--- config.mk ---
export PLATFORM = ihp-sg13g2
export DESIGN_NAME = regfile_wb_queue
export DESIGN_NICKNAME = d
export VERILOG_FILES = /design/src/rtl/regfile_wb_queue.sv
export SDC_FILE = /design/constraint.sdc
export NUM_CORES = 1
export LEC_CHECK = 0
export BUFFER_PORTS_ARGS = -buffer_cell sg13g2_buf_2
export CAP_MARGIN = 20
export CORE_MARGIN = 22
export CORE_UTILIZATION = 60
export DETAILED_ROUTE_END_ITERATION = 10
export PLACE_DENSITY = 0.87
export SYNTH_ARGS = -nofsm -noshare
export SYNTH_HDL_FRONTEND = slang
export SYNTH_SLANG_ARGS = --single-unit
--- constraint.sdc ---
create_clock -name clk -period 3.46 [get_ports clk]
set_input_delay 0.173 -clock clk [delete_from_list [all_inputs] [get_ports clk]]
set_output_delay 0.173 -clock clk [all_outputs]
set_load 0.005 [all_outputs]
--- src/rtl/regfile_wb_queue.sv ---
// Writeback queue feeding the register file write port from the LSU and ALU, with pending-write lookup.
// Define WB_BYPASS_EN to build the fwd1/fwd2 data select; without it fwd1/fwd2 are tied to 0.
module regfile_wb_queue #(
    parameter int DEPTH = 4,
    parameter int AW    = 5,
    parameter int DW    = 32
) (
    input  logic                   clk,
    input  logic                   rst,
    input  logic                   lsu_valid,
    output logic                   lsu_ready,
    input  logic [AW-1:0]          lsu_addr,
    input  logic [DW-1:0]          lsu_data,
    input  logic                   alu_valid,
    output logic                   alu_ready,
    input  logic [AW-1:0]          alu_addr,
    input  logic [DW-1:0]          alu_data,
    output logic                   WE3,
    output logic [AW-1:0]          A3,
    output logic [DW-1:0]          WD3,
    input  logic [AW-1:0]          A1,
    input  logic [AW-1:0]          A2,
    output logic                   hit1,
    output logic                   hit2,
    output logic [DW-1:0]          fwd1,
    output logic [DW-1:0]          fwd2,
    output logic [$clog2(DEPTH):0] count
);
    localparam int PW = $clog2(DEPTH);
    localparam int CW = PW + 1;
    localparam logic [CW-1:0] FULL   = CW'(DEPTH);
    localparam logic [CW-1:0] ALMOST = CW'(DEPTH - 1);

    logic [AW-1:0] q_addr [DEPTH];
    logic [DW-1:0] q_data [DEPTH];
    logic [PW-1:0] rd_ptr;
    logic [PW-1:0] wr_ptr;
    logic [PW-1:0] alu_slot;
    logic          lsu_fire;
    logic          alu_fire;
    logic          pop;

    // Handshake: a producer transfers on a rising edge when valid && ready; it holds
    // addr/data while valid is high and ready is low. Readies use only the registered
    // count, so a same-cycle pop never raises them.
    assign lsu_ready = rst & (count < FULL);
    assign alu_ready = rst & ((count < ALMOST) | ((count < FULL) & ~lsu_valid));

    assign lsu_fire = lsu_valid & lsu_ready;
    assign alu_fire = alu_valid & alu_ready;
    assign pop      = (count != '0);
    assign alu_slot = wr_ptr + PW'(lsu_fire);

    always_ff @(posedge clk or negedge rst) begin
        if (!rst) begin
            rd_ptr <= '0;
            wr_ptr <= '0;
            count  <= '0;
        end else begin
            rd_ptr <= rd_ptr + PW'(pop);
            wr_ptr <= wr_ptr + PW'(lsu_fire) + PW'(alu_fire);
            count  <= count + CW'(lsu_fire) + CW'(alu_fire) - CW'(pop);
        end
    end

    // Entry storage is deliberately not reset; occupancy is defined by rd_ptr/count only.
    always_ff @(posedge clk) begin
        if (lsu_fire) begin
            q_addr[wr_ptr] <= lsu_addr;
            q_data[wr_ptr] <= lsu_data;
        end
        if (alu_fire) begin
            q_addr[alu_slot] <= alu_addr;
            q_data[alu_slot] <= alu_data;
        end
    end

    assign WE3 = pop;
    assign A3  = pop ? q_addr[rd_ptr] : '0;
    assign WD3 = pop ? q_data[rd_ptr] : '0;

`ifdef WB_BYPASS_EN
    logic [PW-1:0] sel1;
    logic [PW-1:0] sel2;
`endif
    logic [PW-1:0] idx;

    // Scan oldest to youngest so the last match found is the youngest pending write.
    always_comb begin
        hit1 = 1'b0;
        hit2 = 1'b0;
        idx  = '0;
`ifdef WB_BYPASS_EN
        sel1 = '0;
        sel2 = '0;
`endif
        for (int k = 0; k < DEPTH; k++) begin
            idx = rd_ptr + PW'(k);
            if (CW'(k) < count) begin
                if (q_addr[idx] == A1) begin
                    hit1 = 1'b1;
`ifdef WB_BYPASS_EN
                    sel1 = idx;
`endif
                end
                if (q_addr[idx] == A2) begin
                    hit2 = 1'b1;
`ifdef WB_BYPASS_EN
                    sel2 = idx;
`endif
                end
            end
        end
    end

`ifdef WB_BYPASS_EN
    assign fwd1 = hit1 ? q_data[sel1] : '0;
    assign fwd2 = hit2 ? q_data[sel2] : '0;
`else
    assign fwd1 = '0;
    assign fwd2 = '0;
`endif

endmodule

==> results of run 1 <==
==> worst reg2reg max path, stage delays in order (launching register included) <==
cell	delay, ns
dfrbpq_1	0.22
buf_1	0.13
nor2b_2	0.15
nand3_1	0.42
a21oi_2	0.28
buf_1	0.23
buf_1	0.19
buf_1	0.20
a22oi_1	0.13
o21ai_1	0.07
==> state kept, by name (all words and copies together) (netlist names) <==
name,count
q_data,128
count,3
rd_ptr,2
q_addr,20
wr_ptr,2
==> worst paths after layout <==
check	from	to	slack, ns
max in group asynchronous	rst	wr_ptr[1]$_DFF_PN0_	3.21
min in group asynchronous	rst	wr_ptr[0]$_DFF_PN0_	0.23
setup / recovery	rd_ptr[0]$_DFF_PN0_	hit2	1.13
hold reg to reg	q_data[1][6]$_DFFE_PP_	q_data[1][6]$_DFFE_PP_	0.30
hold / removal	lsu_data[7]	q_data[3][7]$_DFFE_PP_	0.03
setup reg to reg	count[2]$_DFF_PN0_	q_data[0][23]$_DFFE_PP_	1.31
==> cells in the final DEF (no fill, tap or decap), types with 5 or more instances in the layout <==
cell and instances:
xor2_1 33, buf_16 16, nor4_1 8, nor3_1 5, mux4_1 52, a22oi_1 148
buf_1 84, buf_8 33, xnor2_1 14, nand3_1 10, inv_1 157, nand4_1 5
tiehi 148, o21ai_1 151, and2_1 40, buf_2 135, dfrbpq_1 155, tielo 64
==> cells by family (layout without fill, tap and decap cells) <==
| kind of cell | after synthesis | after routing | share of synthesized area (%) |
|---|---|---|---|
| compound gates | 303 | 303 | 18.0 |
| buf+inv | 298 | 425 | 15.8 |
| flops | 155 | 155 | 45.3 |
| simple gates | 82 | 82 | 4.71 |
| mux | 53 | 53 | 11.9 |
| xor+xnor | 47 | 47 | 4.07 |
| other cells | 2 | 212 | 0.0866 |
==> final cells by class <==
type                       count  area, um^2
clock buffer                  49        1500
multi-input combinational    485        6500
clock inverter                 5        27.2
inverter                     152         827
tie                          212        1540
timing repair buffer         219        1830
sequential                   155        7590
fill                        1175        7960
==> metrics by stage <==
step	area, um^2	utilization, %	worst slack [ns]
after detailed placement	18300	65.8	1.38
after global placement	18300	65.8	1.44
after CTS	19800	71.4	1.12
after global routing	19800	71.4	0.982
after floorplan	18300	-	2.26
final	19800	71.4	1.13
==> layer usage <==
layer | share of wire [%] | global-route usage, % | up-vias | routed length (um)
Metal3 | 45 | 18.0 | 451 | 17400
Metal5 | 0.12 | 0 | - | 47
Metal4 | 6.6 | 0.240 | 10 | 2540
Metal1 | - | - | 3875 | -
Metal2 | 49 | 28.4 | 3748 | 18800
==> power by group <==
| group | total, mW | switching (mW) | internal, mW |
|---|---|---|---|
| clock | 1.98 | 0.608 | 1.37 |
| sequential | 3.98 | 0.377 | 3.60 |
| combinational | 2.99 | 1.42 | 1.57 |
==> flow_metrics.py, run 1 <==
metrics = {
    "outcome": {
        "status": "finished with violations",
        "failed_checks": "max-fanout violations",
    },
    "detailed_routing": {
        "wl_um": 38800,
        "via_per_inst": 6.33,
        "first_iter_violations": 689,
        "firstDrtPassIters": 4,
        "wl_per_cell_um": 30.4,
        "ant_nets": 0,
        "drc": 0,
        "num_vias": 8084,
    },
    "critical_path": {
        "crit_buf_inv": 3,
        "cp-end-kind": "primary output",
        "cp_num_cells": 7,
        "cp_common_cell": "buf_1",
        "critPathKind": "reg -> out",
        "r2r_cells": 9,
        "critPathLaunchType": "register",
        "path_delay_family": "buffers and inverters",
        "crit_chain": "buf_1, buf_1, mux4_1, xnor2_1, nand3_1, nand4_1, buf_2",
        "cpPeakStageDelay_ns": 0.45,
        "critPathSlowestCell": "buf_1",
        "cp.required_ns": 3.29,
        "cp.arrival_ns": 2.16,
        "critPathMaxFanout": 8,
    },
    "cts": {
        "postCtsSetupRepairBufs": 0,
        "cts_inserted_buffers": 49,
        "clock_path_buffers": 3,
        "cts_max_level": 5,
        "insertion_delay_ns": 0.37,
        "cts_resized": 0,
        "cts-root-buf": "buf_8",
        "cts_tree": "built",
        "postCtsHoldBufs": 0,
        "clkTransAtPathRegs_ns": 0.03,
        "cts.sinks": 155,
    },
    "synthesis": {
        "yosys.area.top_type_share_pct": 45.3,
        "synth_area_mm2": 0.0168,
        "yosysMostFrequentCell": "dfrbpq_1",
        "yosysSeqAreaShare_pct": 45.3,
        "yosysTopAreaCell": "dfrbpq_1",
        "avgSynthCellArea_um2": 17.8,
        "synth_top_flop_cell": "dfrbpq_1",
        "synthCells": 940,
        "ys_ff_latch": 155,
        "synth_area_leaders": "dfrbpq_1 45%, mux4_1 12%, a22oi_1 9.6%, o21ai_1 8.2%, inv_1 4.9%",
        "ys_types": 29,
        "synth_warnings": 1,
        "synth_common_cells": "155 x dfrbpq_1, 152 x inv_1, 151 x o21ai_1",
    },
    "global_routing": {
        "gr-total-overflow": 0,
        "antenna_found_initial": 0,
        "track_usage_pct": 11.4,
        "grt_pass1_wl_um": 58500,
        "grt_pass1_vias": 8046,
        "grt_max_degree": 17,
    },
    "timing": {
        "drv_fanout": 1,
        "drv_slew": 0,
        "whs_ns": 0.0261,
        "slew_headroom_pct": 77.0,
        "setup_tns_ns": 0,
        "period_minus_slack_ns": 2.33,
        "finalCritPeriodShare_pct": 67.4,
        "hold_viol_final": 0,
        "clock_skew_ns": 0.00508,
        "max_freq_mhz": 429,
        "setup_viol": 0,
        "grt_setup_unrepaired": "false",
        "tightestPinTransition_ns": 0.576,
    },
    "finish": {
        "final_cells": 1277,
        "nNetsFinal": 1362,
        "n_antenna_cell": 0,
        "area_growth_syn_to_layout_pct": 18.3,
        "layout-drive-gt1-share_pct": 14.8,
    },
    "placement": {
        "portBuffers": 132,
        "place_inst": 1223,
        "hpwl_um": 29700,
        "place_congestion": 0.669,
    },
    "die": {
        "initial_core_util_pct": 60.3,
        "taps": 0,
        "die_y_um": 211,
        "dieArea_mm2": 0.0446,
        "fp.dieW_um": 211,
        "ios": 197,
        "core_mm2": 0.0278,
        "std_cell_rows": 44,
    },
    "run": {
        "drv_cap": 0,
    },
    "hold_path": {
        "hold_class": "in -> reg",
        "hold_depth": 3,
    },
    "power": {
        "power_mw": 8.95,
        "p_leak_nw": 646,
        "pwr_density_cell_mw_per_mm2": 451,
        "ir_drop_mv": 10.7,
    },
}
Power figures use the tool's default switching activity.
==> run 2, diff against run 1 <==
CORE_UTILIZATION = 57   (was 60)
PLACE_DENSITY = 0.83   (was 0.87)
clock period = 2.2 ns   (was 3.46 ns; I/O delays follow)
==> run 2 against run 1 <==
- critical endpoint is now q_data[2][18]$_DFFE_PP_
- clock-buffer cell count unchanged
- critical path type is now reg -> reg
- cell count up 9.9%
- cell area up 9.7%
- the run still ends with max-fanout violations unresolved
- clock skew down 0.0015 ns
- sequential power up 58%
- sequential share of layout area down 3.4 points
- global-route usage up 1.2 points
==> flow_metrics.py, run 2 (synthesis results as in run 1) <==
metrics = {
    "hold_path": {
        "hold_depth": 3,
        "hold_class": "in -> reg",
    },
    "cts": {
        "cts_max_level": 5,
        "clkTransAtPathRegs_ns": 0.03,
        "cts_tree": "built",
        "cts_inserted_buffers": 49,
        "cts-root-buf": "buf_8",
        "clock_path_buffers": 3,
        "cts_resized": 0,
        "insertion_delay_ns": 0.37,
        "cts.sinks": 155,
    },
    "die": {
        "std_cell_rows": 45,
        "dieArea_mm2": 0.0464,
        "fp.dieW_um": 215,
        "core_mm2": 0.0291,
        "die_y_um": 215,
        "ios": 197,
        "taps": 0,
        "initial_core_util_pct": 57.5,
    },
    "global_routing": {
        "grt_pass1_wl_um": 66000,
        "antenna_found_initial": 0,
        "grt_max_degree": 17,
        "gr-total-overflow": 0,
        "track_usage_pct": 12.6,
        "grt_pass1_vias": 8855,
    },
    "timing": {
        "drv_fanout": 1,
        "hold_viol_final": 0,
        "tightestPinTransition_ns": 0.480,
        "period_minus_slack_ns": 2.09,
        "whs_ns": 0.0238,
        "max_freq_mhz": 478,
        "finalCritPeriodShare_pct": 95.2,
        "grt_setup_unrepaired": "false",
        "clock_skew_ns": 0.00355,
        "setup_viol": 0,
        "setup_tns_ns": 0,
        "finalWorstSetupSlack_ns": 0.107,
        "slew_headroom_pct": 80.9,
        "drv_slew": 0,
    },
    "run": {
        "drv_cap": 0,
    },
    "placement": {
        "hpwl_um": 30100,
        "portBuffers": 132,
        "dp_slack_ns": 0.413,
        "place_congestion": 0.624,
    },
    "detailed_routing": {
        "ant_nets": 0,
        "via_per_inst": 6.36,
        "first_iter_violations": 741,
        "drc": 0,
        "wl_um": 44600,
        "firstDrtPassIters": 5,
        "num_vias": 8926,
        "wl_per_cell_um": 31.8,
    },
    "finish": {
        "top_register": "q_data",
        "n_antenna_cell": 0,
        "largestRegisters": "q_data x128, q_addr x20, count x3",
        "utilization_pct": 74.6,
        "area_growth_syn_to_layout_pct": 29.8,
        "layout_common_cells": "157 x inv_1, 155 x dfrbpq_1, 151 x o21ai_1, 148 x a22oi_1, 148 x tiehi",
        "largest_reg_flops": 128,
        "layout-drive-gt1-share_pct": 14.1,
        "nNetsFinal": 1489,
        "layout_commonest_cell": "inv_1",
    },
    "outcome": {
        "status": "finished with violations",
        "failed_checks": "max-fanout violations",
    },
    "power": {
        "ir_drop_mv": 9.99,
        "p_leak_nw": 661,
        "power_mw": 14.5,
        "pwr_density_cell_mw_per_mm2": 665,
    },
    "critical_path": {
        "critPathMaxFanout": 8,
        "cp.arrival_ns": 2.33,
        "cp-end-kind": "register",
        "critPathKind": "reg -> reg",
        "r2r_cells": 9,
        "cp.required_ns": 2.44,
        "critPathLaunchType": "register",
    },
}
==> run 2: critical path, stage by stage (launching register included) <==
cell and delay (ns):
dfrbpq_1 0.20, nand3b_1 0.18, buf_1 0.16, nor3_1 0.18, buf_1 0.22, buf_1 0.23
buf_1 0.23, a22oi_1 0.11, dlygate4sd3_1 0.41, o21ai_1 0.04
==> run 2: stage by stage <==
| step | cells | instance area [um^2] |
|---|---|---|
| 6_report | 1404 | 21700 |
| 5_1_grt | 1404 | 21700 |
| 4_1_cts | 1395 | 21700 |
| 3_5_place_dp | 1235 | 18400 |
| 3_3_place_gp | 1235 | 18400 |
| 2_1_floorplan | 1150 | 18300 |
==> run 2: cell type report <==
cell class / count / area, um^2
flip-flops and latches: 155 / 7590
fillers: 1104 / 7400
multi-input cells: 485 / 6500
repair buffers: 346 / 3760
tie cells: 212 / 1540
clock buffers: 49 / 1500
inverters: 152 / 827
clock inverters: 5 / 27.2
==> run 2: metal layers <==
| metal | vias to the layer above | track usage, % | wire (um) |
|---|---|---|---|
| Metal5 | - | 0 | 70 |
| Metal2 | 4185 | 33.4 | 22700 |
| Metal3 | 596 | 17.7 | 17800 |
| Metal4 | 13 | 1.28 | 4040 |
| Metal1 | 4132 | - | - |
==> run 2: repair_timing <==
| action | in CTS | in global routing |
|---|---|---|
| setup endpoints to repair | 0 | 21 |
| hold buffers | 106 | 1 |
| setup buffers | 0 | 8 |
| endpoints found under the hold margin | 145 | 2 |
==> run 2: power by group <==
group          switching, mW  internal [mW]
Clock                  0.993           2.16
Sequential             0.606           5.66
Combinational           2.38           2.65
==> run 2: final timing paths <==
check	start	to	slack, ns
min in group asynchronous	rst	count[2]$_DFF_PN0_	0.16
worst max register to register	count[2]$_DFF_PN0_	q_data[2][18]$_DFFE_PP_	0.11
worst min-delay path	alu_data[4]	q_data[1][4]$_DFFE_PP_	0.02
max in group asynchronous	rst	rd_ptr[1]$_DFF_PN0_	2.02
worst max-delay path	count[2]$_DFF_PN0_	q_data[2][18]$_DFFE_PP_	0.11
worst min register to register	q_data[3][6]$_DFFE_PP_	q_data[3][6]$_DFFE_PP_	0.30
